==> src/rtl/mem_write_tracer.sv <==
// mem_write_tracer: captures vector data-memory writes that fall inside an
// address window, queues them in a FIFO, and serialises each queued write
// into one trace beat per enabled lane, in ascending lane order.
//
// Optional feature (compile-time macro TRACE_CYCLE_STAMP_EN):
//   defined     - a free-running 32-bit cycle counter and per-entry stamp
//                 storage are built; trace_stamp_o carries the cycle stamp of
//                 the write that produced the beat.
//   not defined - neither is built and trace_stamp_o is tied to 0.
//
// Ports:
//   CLK                 in   system clock, rising edge
//   RST                 in   synchronous active-high reset
//   data_mem_WE_i       in   CPU data-memory write strobe
//   data_mem_address_i  in   base address of the write
//   data_mem_in_data_i  in   write data, lane k at [k*DATA_W +: DATA_W]
//   lane_mask_i         in   per-lane write enable
//   trace_ready_i       in   sink accepts the current beat
//   trace_valid_o       out  beat available
//   trace_addr_o        out  lane address (base + lane*LANE_STRIDE)
//   trace_data_o        out  lane data
//   trace_lane_o        out  lane index
//   trace_stamp_o       out  cycle stamp of the originating write
//   fifo_full_o         out  FIFO holds DEPTH entries
//   fifo_empty_o        out  FIFO holds no entries
//   drop_cnt_o          out  writes lost to overflow, saturating
module mem_write_tracer #(
    parameter int unsigned ADDR_W      = 32,
    parameter int unsigned DATA_W      = 8,
    parameter int unsigned LANES       = 4,
    parameter int unsigned DEPTH       = 8,
    parameter int unsigned LANE_STRIDE = 1,
    parameter logic [ADDR_W-1:0] WIN_LO = '0,
    parameter logic [ADDR_W-1:0] WIN_HI = '1,
    localparam int unsigned LANE_W = (LANES > 1) ? $clog2(LANES) : 1
) (
    input  logic                     CLK,
    input  logic                     RST,
    input  logic                     data_mem_WE_i,
    input  logic [ADDR_W-1:0]        data_mem_address_i,
    input  logic [LANES*DATA_W-1:0]  data_mem_in_data_i,
    input  logic [LANES-1:0]         lane_mask_i,
    input  logic                     trace_ready_i,
    output logic                     trace_valid_o,
    output logic [ADDR_W-1:0]        trace_addr_o,
    output logic [DATA_W-1:0]        trace_data_o,
    output logic [LANE_W-1:0]        trace_lane_o,
    output logic [31:0]              trace_stamp_o,
    output logic                     fifo_full_o,
    output logic                     fifo_empty_o,
    output logic [15:0]              drop_cnt_o
);

    localparam int unsigned VEC_W = LANES * DATA_W;
    localparam int unsigned PTR_W = $clog2(DEPTH);
    localparam int unsigned CNT_W = PTR_W + 1;
    // Window test done as an offset compare so both bounds need only one comparator.
    localparam logic [ADDR_W:0] WIN_SPAN = {1'b0, WIN_HI - WIN_LO};

    typedef enum logic {
        S_IDLE,
        S_EMIT
    } state_t;

    // Lowest set bit of a lane mask.
    function automatic logic [LANE_W-1:0] lowest_lane(input logic [LANES-1:0] m);
        lowest_lane = '0;
        for (int i = int'(LANES) - 1; i >= 0; i--) begin
            if (m[i]) lowest_lane = LANE_W'(i);
        end
    endfunction

    function automatic logic [ADDR_W-1:0] lane_addr(input logic [ADDR_W-1:0] base,
                                                    input logic [LANE_W-1:0] lane);
        lane_addr = base + ADDR_W'(lane) * ADDR_W'(LANE_STRIDE);
    endfunction

    function automatic logic [DATA_W-1:0] lane_data(input logic [VEC_W-1:0] vec,
                                                    input logic [LANE_W-1:0] lane);
        lane_data = vec[int'(lane) * int'(DATA_W) +: DATA_W];
    endfunction

    // FIFO storage and control
    logic [ADDR_W-1:0] addr_mem [DEPTH];
    logic [VEC_W-1:0]  data_mem [DEPTH];
    logic [LANES-1:0]  mask_mem [DEPTH];
    logic [PTR_W-1:0]  wr_ptr_q;
    logic [PTR_W-1:0]  rd_ptr_q;
    logic [CNT_W-1:0]  count_q;

    // Serializer beat register (base address, full vector and mask of the entry in flight)
    state_t            state_q;
    logic [ADDR_W-1:0] beat_base_q;
    logic [VEC_W-1:0]  beat_vec_q;
    logic [LANES-1:0]  beat_mask_q;

    logic [ADDR_W:0]   win_off_c;
    logic              capture_c;
    logic              full_c;
    logic              empty_c;
    logic              push_c;
    logic              pop_c;
    logic [LANES-1:0]  rem_mask_c;
    logic              last_lane_c;
    logic [ADDR_W-1:0] head_addr_c;
    logic [VEC_W-1:0]  head_data_c;
    logic [LANES-1:0]  head_mask_c;
    logic [LANE_W-1:0] head_lane_c;
    logic [LANE_W-1:0] adv_lane_c;

    assign win_off_c = {1'b0, data_mem_address_i - WIN_LO};
    assign capture_c = data_mem_WE_i && (|lane_mask_i) && (win_off_c <= WIN_SPAN);
    assign full_c    = (count_q == CNT_W'(DEPTH));
    assign empty_c   = (count_q == '0);
    // Fullness is judged on the stored count, so a same-cycle pop never makes room.
    assign push_c    = capture_c && !full_c;

    // Lanes of the current entry still waiting to be emitted.
    always_comb begin
        rem_mask_c = '0;
        for (int i = 0; i < int'(LANES); i++) begin
            rem_mask_c[i] = beat_mask_q[i] && (LANE_W'(i) > trace_lane_o);
        end
    end

    assign last_lane_c = ~|rem_mask_c;
    assign pop_c       = !empty_c &&
                         ((state_q == S_IDLE) ||
                          ((state_q == S_EMIT) && trace_ready_i && last_lane_c));

    assign head_addr_c = addr_mem[rd_ptr_q];
    assign head_data_c = data_mem[rd_ptr_q];
    assign head_mask_c = mask_mem[rd_ptr_q];
    assign head_lane_c = lowest_lane(head_mask_c);
    assign adv_lane_c  = lowest_lane(rem_mask_c);

    // FIFO payload write (no reset needed: contents are qualified by count)
    always_ff @(posedge CLK) begin
        if (push_c) begin
            addr_mem[wr_ptr_q] <= data_mem_address_i;
            data_mem[wr_ptr_q] <= data_mem_in_data_i;
            mask_mem[wr_ptr_q] <= lane_mask_i;
        end
    end

    // FIFO pointers and occupancy
    always_ff @(posedge CLK) begin
        if (RST) begin
            wr_ptr_q <= '0;
            rd_ptr_q <= '0;
            count_q  <= '0;
        end else begin
            if (push_c) wr_ptr_q <= wr_ptr_q + PTR_W'(1);
            if (pop_c)  rd_ptr_q <= rd_ptr_q + PTR_W'(1);
            case ({push_c, pop_c})
                2'b10:   count_q <= count_q + CNT_W'(1);
                2'b01:   count_q <= count_q - CNT_W'(1);
                default: count_q <= count_q;
            endcase
        end
    end

    assign fifo_full_o  = full_c;
    assign fifo_empty_o = empty_c;

    // Overflow drop counter, saturating
    always_ff @(posedge CLK) begin
        if (RST) begin
            drop_cnt_o <= '0;
        end else if (capture_c && full_c && (drop_cnt_o != 16'hFFFF)) begin
            drop_cnt_o <= drop_cnt_o + 16'd1;
        end
    end

    // Serializer FSM: one beat per enabled lane, outputs registered
    always_ff @(posedge CLK) begin
        if (RST) begin
            state_q       <= S_IDLE;
            trace_valid_o <= 1'b0;
            trace_addr_o  <= '0;
            trace_data_o  <= '0;
            trace_lane_o  <= '0;
            beat_base_q   <= '0;
            beat_vec_q    <= '0;
            beat_mask_q   <= '0;
        end else begin
            case (state_q)
                S_IDLE: begin
                    trace_valid_o <= 1'b0;
                    if (pop_c) begin
                        state_q       <= S_EMIT;
                        trace_valid_o <= 1'b1;
                        beat_base_q   <= head_addr_c;
                        beat_vec_q    <= head_data_c;
                        beat_mask_q   <= head_mask_c;
                        trace_lane_o  <= head_lane_c;
                        trace_addr_o  <= lane_addr(head_addr_c, head_lane_c);
                        trace_data_o  <= lane_data(head_data_c, head_lane_c);
                    end
                end
                S_EMIT: begin
                    if (trace_ready_i) begin
                        if (!last_lane_c) begin
                            trace_lane_o <= adv_lane_c;
                            trace_addr_o <= lane_addr(beat_base_q, adv_lane_c);
                            trace_data_o <= lane_data(beat_vec_q, adv_lane_c);
                        end else if (pop_c) begin
                            beat_base_q  <= head_addr_c;
                            beat_vec_q   <= head_data_c;
                            beat_mask_q  <= head_mask_c;
                            trace_lane_o <= head_lane_c;
                            trace_addr_o <= lane_addr(head_addr_c, head_lane_c);
                            trace_data_o <= lane_data(head_data_c, head_lane_c);
                        end else begin
                            state_q       <= S_IDLE;
                            trace_valid_o <= 1'b0;
                        end
                    end
                end
                default: begin
                    state_q       <= S_IDLE;
                    trace_valid_o <= 1'b0;
                end
            endcase
        end
    end

`ifdef TRACE_CYCLE_STAMP_EN
    logic [31:0] cycle_q;
    logic [31:0] stamp_mem [DEPTH];

    // Free-running cycle counter, wraps naturally
    always_ff @(posedge CLK) begin
        if (RST) begin
            cycle_q <= '0;
        end else begin
            cycle_q <= cycle_q + 32'd1;
        end
    end

    always_ff @(posedge CLK) begin
        if (push_c) stamp_mem[wr_ptr_q] <= cycle_q;
    end

    // Stamp only changes when a new entry is loaded into the beat register
    always_ff @(posedge CLK) begin
        if (RST) begin
            trace_stamp_o <= '0;
        end else if (pop_c) begin
            trace_stamp_o <= stamp_mem[rd_ptr_q];
        end
    end
`else
    assign trace_stamp_o = '0;
`endif

endmodule
==> config.mk <==
export PLATFORM = ihp-sg13g2
export DESIGN_NAME = mem_write_tracer
export DESIGN_NICKNAME = d
export VERILOG_FILES = /design/src/rtl/mem_write_tracer.sv
export SDC_FILE = /design/constraint.sdc
export NUM_CORES = 1
export LEC_CHECK = 0
export ABC_CLOCK_PERIOD_IN_PS = 1700
export BUFFER_PORTS_ARGS = -buffer_cell sg13g2_buf_2
export CAP_MARGIN = 15
export CORE_UTILIZATION = 55
export CTS_CLUSTER_DIAMETER = 200
export DETAILED_ROUTE_END_ITERATION = 7
export GPL_TIMING_DRIVEN = 1
export PLACE_DENSITY = 0.81
export SLEW_MARGIN = 20
export SYNTH_ARGS = -nofsm -noshare
export SYNTH_HDL_FRONTEND = slang
export SYNTH_SLANG_ARGS = --single-unit
export TNS_END_PERCENT = 50
==> constraint.sdc <==
create_clock -name CLK -period 1.7 [get_ports CLK]
set_clock_uncertainty 0.05 [all_clocks]
set_input_delay 0.085 -clock CLK [delete_from_list [all_inputs] [get_ports CLK]]
set_output_delay 0.085 -clock CLK [all_outputs]
set_load 0.05 [all_outputs]
==> Yosys cells after proc, flatten, opt, wreduce, memory -nomap -nowiden <==
Memory sizes are Yosys's and may differ from the RTL's. A register that Yosys moved wholly into a read port is not among the register bits.
Cells that the tools add are included.
{ "classes": {"order_cmp": 4, "muxes": 48, "eq_ne": 7, "n_addsub": 7, "reduce_logical": 21, "bitwise": 1, "n_shift": 2} }
{ "ops": {"columns": ["cell", "count"], "rows": [
  ["2-to-1 mux 32 bit", 9],
  ["case mux 32 bit (2 select lines)", 3],
  ["adder 32 x 2 -> 32 bit", 2],
  ["variable part select 32 x 6 -> 8 bit", 2],
  ["<= comparator 32 bit, second input constant", 1],
  ["2-to-1 mux 8 bit", 3],
  ["2-to-1 mux 2 bit", 10],
  ["2-to-1 mux 3 bit", 6],
  ["adder 16 x 1 -> 16 bit, second input constant", 1],
  ["!= test 16 bit, second input constant", 1],
  ["case mux 4 bit (2 select lines)", 2],
  ["case mux 8 bit (2 select lines)", 1],
  ["2-to-1 mux 4 bit", 3],
  ["logical AND 1 bit", 11],
  ["2-to-1 mux 1 bit", 8],
  ["adder 3 x 1 -> 3 bit, second input constant", 2],
  ["!= test 2 bit, second input constant", 3],
  ["adder 4 x 1 -> 4 bit, second input constant", 1],
  ["equality test 4 bit, second input constant", 1],
  ["greater-than comparator 2 bit, first input constant", 2],
  ["logical NOT 4 bit", 1],
  ["case mux 1 bit (2 select lines)", 2],
  ["case mux 2 bit (2 select lines)", 1],
  ["OR reduction 4 bit", 1],
  ["11 further kinds", 13]
]} }
{ "word_totals": {"input_bits": 72, "n_memories": 3, "register_bits": 138, "ram_bits": 544} }
{ "mem_list": {"columns": ["memory", "words", "width", "read_ports", "rd_ports_with_merged_regs", "write_ports", "line_no", "text"], "rows": [
  ["addr_mem", 8, 32, 1, 1, 1, "84", "logic [ADDR_W-1:0] addr_mem [DEPTH];"],
  ["data_mem", 8, 32, 1, 1, 1, "85", "logic [VEC_W-1:0] data_mem [DEPTH];"],
  ["mask_mem", 8, 4, 1, 1, 1, "86", "logic [LANES-1:0] mask_mem [DEPTH];"]
]} }

==> Depth between registers and ports, before layout <==
Gate-level depths: netlist (run 1).
{ "depth": {"ltp_word": 11, "mapped_depth": 14, "ltp_nobuf": 8} }

==> Worst setup path after synthesis (run 1) <==
OpenSTA, ideal clock, no wires.
{ "synth_path": {"path_kind": "register -> register", "start": "register with a tool-made name", "end": "register trace_addr_o[29]", "setup_ps": 139, "t_arrival_ps": 1594, "path_buffers": 5, "synth_period_minus_slack_ps": 1783, "setup_slack_ps": -83, "path_stages_with_launch": 14, "t_required_ps": 1511, "cell_sequence": "dfrbpq_1 -> buf_16 -> buf_16 -> buf_16 -> mux4_1 -> mux2_2 -> nand3b_1 -> nor3_2 -> o21ai_1 -> buf_4 -> buf_2 -> nor3_1 -> xnor2_1 -> a221oi_1"} }
{ "synth_lines": {"columns": ["item", "line_no", "text"], "rows": [
  ["end signal, assigned", "197", "trace_addr_o <= lane_addr(head_addr_c, head_lane_c);"],
  ["end signal, assigned", "205", "trace_addr_o <= lane_addr(beat_base_q, adv_lane_c);"],
  ["end signal, assigned", "212", "trace_addr_o <= lane_addr(head_addr_c, head_lane_c);"],
  ["end, declared", "45", "output logic [ADDR_W-1:0] trace_addr_o,"]
]} }

==> flow_summary.toml, run 1 <==
[route]
route.detailed.drc = 0
routed_wl_um = 117000
wire_per_inst_um = 32.6
via_per_inst = 6.05
ant_nets = 0
num_vias = 21700
dr.pass1.iters = 7
dr.first_iter.drc_count = 1149

[place]
gp_congestion = 0.466
io_buffers = 132
post-place-cells = 3354
place_area_um2 = 67900
dpl.hpwl_um = 85300

[yosys]
synthCells = 2439
syn_area_um2 = 59400
ys_types = 36
synth-seq-area-share_pct = 55.8
synth_top_cell_area_share_pct = 55.8
avgSynthCellArea_um2 = 24.4
synthTopCellsByArea = "dfrbpq_1 (56%), mux2_1 (19%), mux4_1 (9.2%)"
yosysWarnings = 1
synth_ff_type = "dfrbpq_1"
ys_ff_latch = 677
synth.most_common_cell = "dfrbpq_1"
synthTopCellsByCount = "dfrbpq_1 (677), mux2_1 (612), nor2_1 (190)"
synth.largest_area_cell = "dfrbpq_1"

[worst_setup_path]
slowest_delay_ns = 0.21
critical_path_depth = 13
cp-start-kind = "flop"
slowest_stage = "mux4_1"
cp.arrival_ns = 2.11
cp_cell_sequence = "buf_8 -> buf_16 -> mux4_1 -> mux2_1 -> nand4_1 -> buf_4 -> nor3_2 -> o21ai_1 -> buf_8 -> nor4_2 -> buf_2 -> xnor2_1 -> a221oi_1"
critPathBufInv = 5
crit_top_cell = "buf_8"
reg2reg_depth = 13
crit_family = "buffers and inverters"
path_max_fanout = 8
regToRegEndpoint = "trace_addr_o[24]"
path_class = "reg2reg"
required_ns = 1.86
r2r_slack_ns = -0.26
cp-end-kind = "flop"

[sta]
fmax_ghz = 0.511
fin_ws_ns = -0.256
drv_slew = 0
finalSetupTns_ns = -5.33
period_share_pct = 115
relSlewSlack_pct = 85.2
rsz0062_at_grt = "true"
setup_viol = 34
drv_fanout = 1
final.min_clock_period_ns = 1.96
hold_violations = 0
tightest_slew_ns = 0.370

[power]
finalPower_w = 0.0616
seqPwrFrac_pct = 48.4
power_switching_w = 0.0149
internal_power_w = 0.0467
switching_share_pct = 24.2
p_leak_nw = 2660
p_clk_share_pct = 23.5
p_per_area_nw_per_um2 = 818
p_comb_share_pct = 28.1
ir_drop_uv = 15900

[clock_network]
clk_pin_slew_ns = 0.03
cts_num_sinks = 677
cts_buffers = 102
max-clock-path-buffers = 3
clockRootBuffer = "buf_16"
clock_latency_ns = 0.35
cts.htree.levels = 4
cts_tree = "done"

[final_layout]
n_antenna_cell = 0
final_cells = 3581
final_util_pct = 70.6
drive_gt1_share_pct = 14.8
final_area_um2 = 75300
nets = 3643
areaGrowthSynthToFinish_pct = 26.8

[grt]
grt_max_degree = 17
grt_pass1_vias = 23100
metal2_usage_pct = 27.6
grt_pass1_wl_um = 176000
metal4_usage_pct = 0.162
grtUsageTotal_pct = 11.3
antenna_found_initial = 0
grt_remaining_overflow = 0
grt_use_metal3_pct = 18.3
grt.busiest_layer = "Metal2"

[die]
top_level_ports = 165
core_area_um2 = 107000
die_area_um2 = 132000
die_y_um = 364
die_x_um = 364
nWellTaps = 0
row_count = 86
start_util_pct = 55.7

[hold_path]
holdPathStages = 6
hp-class = "in2reg"
hold-path-endpoint = "drop_cnt_o[14]"
worstHoldStart = "data_mem_WE_i"

[run_status]
status = "finished, violations left"
violations = "fanout limit, setup timing"

[job]
max_cap_viol_count = 0
how the worst max path moves through the flow:
stage / from / endpoint / slack [ns]
after floorplan: flop / trace_addr_o[26] / -0.03
after global placement: flop / trace_addr_o[26] / -0.50
after detailed placement: flop / trace_addr_o[26] / -0.55
after CTS: flop / trace_addr_o[26] / -0.26
after global routing: flop / trace_addr_o[26] / -0.39
final: flop / trace_addr_o[24] / -0.26
per-layer routing:
metal   wire (um)  part of all wire [%]  vias up
Metal2      61400                    53    10300
Metal3      52300                    45      464
Metal1          -                     -    10900
Metal4       3030                   2.6       10
Metal5        130                  0.11        -
timing repair:
item	CTS	global route
hold buffers	66	0
gates cloned	0	0
setup endpoints to repair	139	134
setup buffers	30	24
pin swaps	37	40
hold endpoints to repair	520	0
gates resized for setup	73	60
final cells by class:
type                       count  area (um2)
clock buffer                 114        5150
fill                        4067       31400
timing repair buffer         634        8510
inverter                      38         216
tie                          709        5150
sequential                   677       33200
multi-input combinational   1409       23100
registers in the layout, indices dropped and copies added, names as in the netlist, 4 cells and up, named ones only:
register	flops
trace_data_o	8
trace_addr_o	32
mask_mem	32
drop_cnt_o	16
addr_mem	256
beat_base_q	32
beat_vec_q	25
count_q	4
data_mem	256
cell usage in the layout, fill, tap and decap left out, types with 6 or more instances in the layout:
cell type	instances
a21o_1	9
a21oi_1	23
a221oi_1	25
a22oi_1	14
and2_1	11
buf_1	218
buf_16	144
buf_2	193
buf_4	31
buf_8	96
dfrbpq_1	672
dlygate4sd3_1	66
inv_1	35
mux2_1	602
mux2_2	12
mux4_1	144
nand2_1	37
nand2b_1	11
nand3_1	35
nand3b_1	6
nand4_1	12
nor2_1	179
nor2_2	12
nor2b_1	10
nor3_1	69
nor3_2	18
nor4_2	7
o21ai_1	67
or2_1	12
tiehi	677
tielo	32
xnor2_1	47
xor2_1	27
logic make-up after synthesis:
family	synth area share, %
xor+xnor	1.81
flops	55.8
other cells	0.0244
compound gates	2.51
mux	28.0
buf+inv	5.64
simple gates	6.20
worst min-delay path: cells and delay by family:
kind / cells / cell delay, ns
AO/OA/AOI/OAI: 1 / 0.07
buffers and inverters: 2 / 0.14
AND/OR/NAND/NOR: 3 / 0.13
metrics by stage:
| stage | worst slack [ns] | hold WS [ns] |
|---|---|---|
| CTS | -0.259 | 0.0108 |
| detailed placement | -0.547 | 0.244 |
| floorplan | -0.0340 | 0.221 |
| global route | -0.391 | 0.0470 |
| finish | -0.256 | 0.0710 |
| global placement | -0.495 | 0.234 |
power groups by stage:
stage / clock [W] / combinational [W] / sequential (W)
final: 0.0145 / 0.0173 / 0.0298
after floorplan: 0 / 0.0110 / 0.0297
after CTS: 0.0145 / 0.0167 / 0.0298
after global routing: 0.0151 / 0.0186 / 0.0301
after detailed placement: 0 / 0.0159 / 0.0299
after global placement: 0 / 0.0155 / 0.0297
(Power assumes the default switching activity.)
==> run 2: changes to the inputs <==
- ABC_AREA: not set -> 1
- PLACE_DENSITY: 0.81 -> 0.8
==> run 2 against run 1 <==
Final area is 10% higher. Largest cell class unchanged. Non-clock buffer count is 552 higher. Critical path depth is 15 higher. Critical path type unchanged. Utilization is 5.6 points higher. Sequential share of layout area is 4.1 points lower. Critical endpoint is now trace_addr_o[28]. Sequential cell count is 1 higher. Largest power group unchanged. Worst setup slack worse by 0.99 ns. Maximum frequency is 34% lower. The run still ends with fanout limit, setup timing unresolved.
==> flow_summary.toml, run 2 <==
[power]
p_per_area_nw_per_um2 = 801
switching_share_pct = 28.7
power_switching_w = 0.0192
ir_drop_uv = 18300
internal_power_w = 0.0475
p_leak_nw = 2350
p_comb_share_pct = 33.8
p_clk_share_pct = 21.8
seqPwrFrac_pct = 44.4

[clock_network]
clock_latency_ns = 0.35
cts_num_sinks = 678
max-clock-path-buffers = 3
cts.htree.levels = 4
clk_pin_slew_ns = 0.03
cts_buffers = 102
cts_tree = "done"
clockRootBuffer = "buf_16"

[yosys]
synthTopCellsByArea = "dfrbpq_1 (55%), o21ai_1 (14%), nand2_1 (8.3%)"
avgSynthCellArea_um2 = 15.3
synthCells = 3983
synthTopCellsByCount = "o21ai_1 (933), nand2_1 (695), dfrbpq_1 (678)"
ys_types = 35
synth_top_cell_area_share_pct = 54.5
ys_ff_latch = 678
synth.largest_area_cell = "dfrbpq_1"
synth-seq-area-share_pct = 54.5
synth.most_common_cell = "o21ai_1"
yosysWarnings = 1
synth_ff_type = "dfrbpq_1"
syn_area_um2 = 60900

[route]
via_per_inst = 5.88
dr.first_iter.drc_count = 2349
num_vias = 33300
routed_wl_um = 148000
ant_nets = 0
wire_per_inst_um = 26.1
dr.pass1.iters = 5
route.detailed.drc = 0

[run_status]
status = "finished, violations left"
violations = "fanout limit, setup timing"

[place]
gp_congestion = 0.508
io_buffers = 132
post-place-cells = 5379
dpl.hpwl_um = 97900

[final_layout]
layout_common_cells = "o21ai_1 (933), tiehi (678), dfrbpq_1 (671)"
areaGrowthSynthToFinish_pct = 36.5
fill_cells = 4189
final_cells = 5659
seq_area_um2 = 33200
reg_top3 = "addr_mem (256), data_mem (256)"
mostFrequentLayoutCell = "o21ai_1"
multiInputGateArea_um2 = 23800
nets = 5721
drive_gt1_share_pct = 15.8
n_antenna_cell = 0

[worst_setup_path]
path_class = "reg2reg"
crit_family = "simple AND/OR/NAND/NOR gates"
cp-end-kind = "flop"
r2r_slack_ns = -1.25
cp.arrival_ns = 3.12
regToRegEndpoint = "trace_addr_o[28]"
required_ns = 1.87
critical_path_depth = 28
crit_top_cell = "nand2_1"
slowest_stage = "dfrbpq_2"
reg2reg_depth = 28
path_max_fanout = 6
slowest_delay_ns = 0.19
cp-start-kind = "flop"
critPathBufInv = 8

[sta]
rsz0062_at_grt = "true"
period_share_pct = 173
setup_viol = 107
final.min_clock_period_ns = 2.95
drv_fanout = 1
finalSetupTns_ns = -41.24
fin_ws_ns = -1.25
hold_ws_ns = 0.0535
hold_violations = 0
drv_slew = 0
relSlewSlack_pct = 84.2
tightest_slew_ns = 0.397
fmax_ghz = 0.340

[die]
top_level_ports = 165
row_count = 87
die_x_um = 368
die_area_um2 = 135000
nWellTaps = 0
die_y_um = 368
core_area_um2 = 109000
start_util_pct = 55.8

[hold_path]
worstHoldStart = "data_mem_address_i[12]"
hp-class = "in2reg"
holdPathStages = 3
hold-path-endpoint = "addr_mem[6][12]"

[grt]
grt_max_degree = 17
grt_pass1_wl_um = 213000
grt_remaining_overflow = 0
antenna_found_initial = 0
grt_pass1_vias = 31700
grtUsageTotal_pct = 13.0

[job]
max_cap_viol_count = 0
-- run 2: cell count changes in the layout (fill, tap and decap cells not counted), moves of 144 or more --
cell,change
mux2_1,-570
mux4_1,-144
o21ai_1,+866
a21oi_1,+242
buf_1,+377
inv_1,+282
nand2_1,+625
-- run 2: cell type report --
class	instances	share of cell area, %
clock buffer	113	6.16
clock inverter	1	0.00873
inverter	343	2.42
multi-input combinational	2628	28.6
sequential	678	39.9
tie	710	6.20
timing repair buffer	1186	16.7
-- run 2: routing by layer --
metal | wire [um] | global-route usage [%]
Metal4 | 10100 | 0.653
Metal3 | 63500 | 21.0
Metal2 | 73800 | 31.1
Metal5 | 239 | 0
-- run 2: worst max-delay path by stage --
stage | from | end
finish | flop | trace_addr_o[28]
global route | flop | trace_addr_o[28]
CTS | flop | trace_addr_o[19]
detailed placement | flop | trace_addr_o[19]
global placement | flop | trace_addr_o[27]
floorplan | trace_lane_o[0] | trace_addr_o[30]
-- run 2: cells by family after synthesis --
kind of cell | Yosys count | share of synthesized area [%]
simple gates | 1249 | 16.2
flops | 678 | 54.5
buf+inv | 675 | 7.70
compound gates | 1313 | 19.8
xor+xnor | 27 | 0.643
mux | 39 | 1.16
other cells | 2 | 0.0238
-- run 2: through the flow --
step | worst slack, ns | instance area (um2) | total power [W] | utilization, %
floorplan | -0.773 | 67600 | 0.0403 | -
CTS | -0.999 | 81600 | 0.0632 | 74.7
global placement | -0.951 | 73400 | 0.0465 | 67.2
detailed placement | -1.05 | 73400 | 0.0470 | 67.2
global route | -1.40 | 83200 | 0.0692 | 76.1
finish | -1.25 | 83200 | 0.0666 | 76.1
-- run 2: power groups by stage --
stage	clock network, W	registers, W	logic, W
after floorplan	0	0.0295	0.0108
after global placement	0	0.0295	0.0170
after detailed placement	0	0.0296	0.0175
after CTS	0.0145	0.0294	0.0193
after global routing	0.0151	0.0298	0.0243
final	0.0146	0.0296	0.0225
-- run 2: repair_timing --
action / CTS / global route
pin swaps: 72 / 107
hold buffers: 52 / 0
gates resized for setup: 285 / 225
setup endpoints to repair: 175 / 300
setup buffers: 106 / 63
hold endpoints to repair: 359 / 0
-- run 2: tightest hold or removal path, stage by stage --
cell     delay, ns
buf_2         0.07
inv_1         0.16
o21ai_1       0.10
==> run 3: changes to the inputs <==
- ABC_AREA: 1 -> not set
- ABC_CLOCK_PERIOD_IN_PS: 1700 -> not set
- PLACE_DENSITY: 0.8 -> 0.81
- REMOVE_ABC_BUFFERS: not set -> 1
==> run 3 against run 2 <==
The run still ends with fanout limit, setup timing unresolved. Largest cell class unchanged. Clock power about the same. Critical path type unchanged. Die area shrank 2.3%. Critical path depth decreased by 14. Sequential cell count down 1.
==> flow_summary.toml, run 3 (synthesis results as in run 1) <==
[job]
max_cap_viol_count = 0

[worst_setup_path]
slowest_delay_ns = 0.23
path_class = "reg2reg"
cp-start-kind = "flop"
required_ns = 1.87
crit_family = "buffers and inverters"
critPathBufInv = 6
cp.arrival_ns = 2.16
cp_cell_sequence = "buf_8 -> buf_16 -> mux4_1 -> mux2_2 -> nand3b_1 -> buf_4 -> nor3_2 -> o21ai_1 -> buf_8 -> nor4_2 -> buf_2 -> buf_1 -> nor2b_1 -> nor3_2"
path_max_fanout = 5
cp-end-kind = "flop"
slowest_stage = "dfrbpq_2"

[power]
p_leak_nw = 2670
ir_drop_uv = 16800
finalPower_w = 0.0616
p_per_area_nw_per_um2 = 832

[sta]
rsz0062_at_grt = "true"
setup_viol = 40
relSlewSlack_pct = 85.9
period_share_pct = 117
tightest_slew_ns = 0.354
hold_violations = 0
fmax_ghz = 0.503
fin_ws_ns = -0.289
drv_slew = 0
finalSetupTns_ns = -6.79
final.min_clock_period_ns = 1.99
drv_fanout = 1

[die]
core_area_um2 = 107000
start_util_pct = 55.7
die_x_um = 364
die_area_um2 = 132000
nWellTaps = 0
row_count = 86
top_level_ports = 165
die_y_um = 364

[place]
place_area_um2 = 66300
post-place-cells = 3351
gp_congestion = 0.485
io_buffers = 132
dpl.hpwl_um = 82800

[grt]
grt_max_degree = 17
grt_remaining_overflow = 0
grt_pass1_wl_um = 170000
grt_pass1_vias = 23100
antenna_found_initial = 0
grtUsageTotal_pct = 10.9

[final_layout]
final_cells = 3585
n_antenna_cell = 0
reg_top3 = "addr_mem (256), data_mem (256)"
areaGrowthSynthToFinish_pct = 24.5
nets = 3647
fill_cells = 4307
layout_common_cells = "tiehi (677), dfrbpq_1 (674), mux2_1 (602)"
final_area_um2 = 74000
final_util_pct = 69.3
mostFrequentLayoutCell = "tiehi"
drive_gt1_share_pct = 14.0

[route]
dr.pass1.iters = 5
ant_nets = 0
wire_per_inst_um = 31.6
dr.first_iter.drc_count = 1168
routed_wl_um = 113000
route.detailed.drc = 0
via_per_inst = 5.98
num_vias = 21400

[hold_path]
hp-class = "in2reg"

[run_status]
status = "finished, violations left"
violations = "fanout limit, setup timing"

[clock_network]
clk_pin_slew_ns = 0.02
max-clock-path-buffers = 3
cts.htree.levels = 4
cts_tree = "done"
clockRootBuffer = "buf_16"
cts_num_sinks = 677
cts_buffers = 102
clock_latency_ns = 0.35
run 3: area by class of cell:
type | count | area (um2) | area share, %
flip-flops and latches | 677 | 33200 | 44.8
repair buffers | 638 | 7150 | 9.66
clock buffers | 114 | 5150 | 6.96
multi-input cells | 1409 | 23100 | 31.3
tie cells | 709 | 5150 | 6.95
inverters | 38 | 232 | 0.314
run 3: worst register-to-register path: cells and delay by family, from the launching register on:
kind,cells,stage delay (ns)
buffers and inverters,6,0.63
and+or+nand+nor,5,0.42
muxes,2,0.36
DFF,1,0.23
AOI/OAI and AO/OA,1,0.15
run 3: final timing paths:
kind / depth (start not counted) / from / slack [ns] / endpoint
setup / recovery: 14 / flop / -0.29 / trace_addr_o[27]
hold / removal: 3 / RST / 0.07 / drop_cnt_o[15]
setup reg to reg: 14 / flop / -0.29 / trace_addr_o[27]
hold reg to reg: 1 / addr_mem[7][11] / 0.26 / addr_mem[7][11]
run 3: through the flow:
step | hold WS [ns] | setup WS (ns)
2_1_floorplan | 0.0877 | -3.33
3_3_place_gp | 0.249 | -0.350
3_5_place_dp | 0.253 | -0.377
4_1_cts | 0.00724 | -0.219
5_1_grt | 0.0284 | -0.354
6_report | 0.0696 | -0.289
run 3: repair_timing:
action,in CTS,in global routing
pin swaps,39,41
setup buffers,25,37
endpoints found under the setup margin,71,138
endpoints found under the hold margin,525,0
resized for setup,90,76
hold buffers,67,0
run 3: routing by layer:
| layer | track usage [%] | routed length, um |
|---|---|---|
| Metal5 | 0 | 1 |
| Metal3 | 17.4 | 49700 |
| Metal4 | 0.207 | 3530 |
| Metal2 | 26.8 | 60200 |
run 3: where the power goes:
group          switching [W]  internal [W]
registers            0.00184        0.0280
clock network        0.00480       0.00968
logic                0.00807       0.00919
total                 0.0147        0.0468
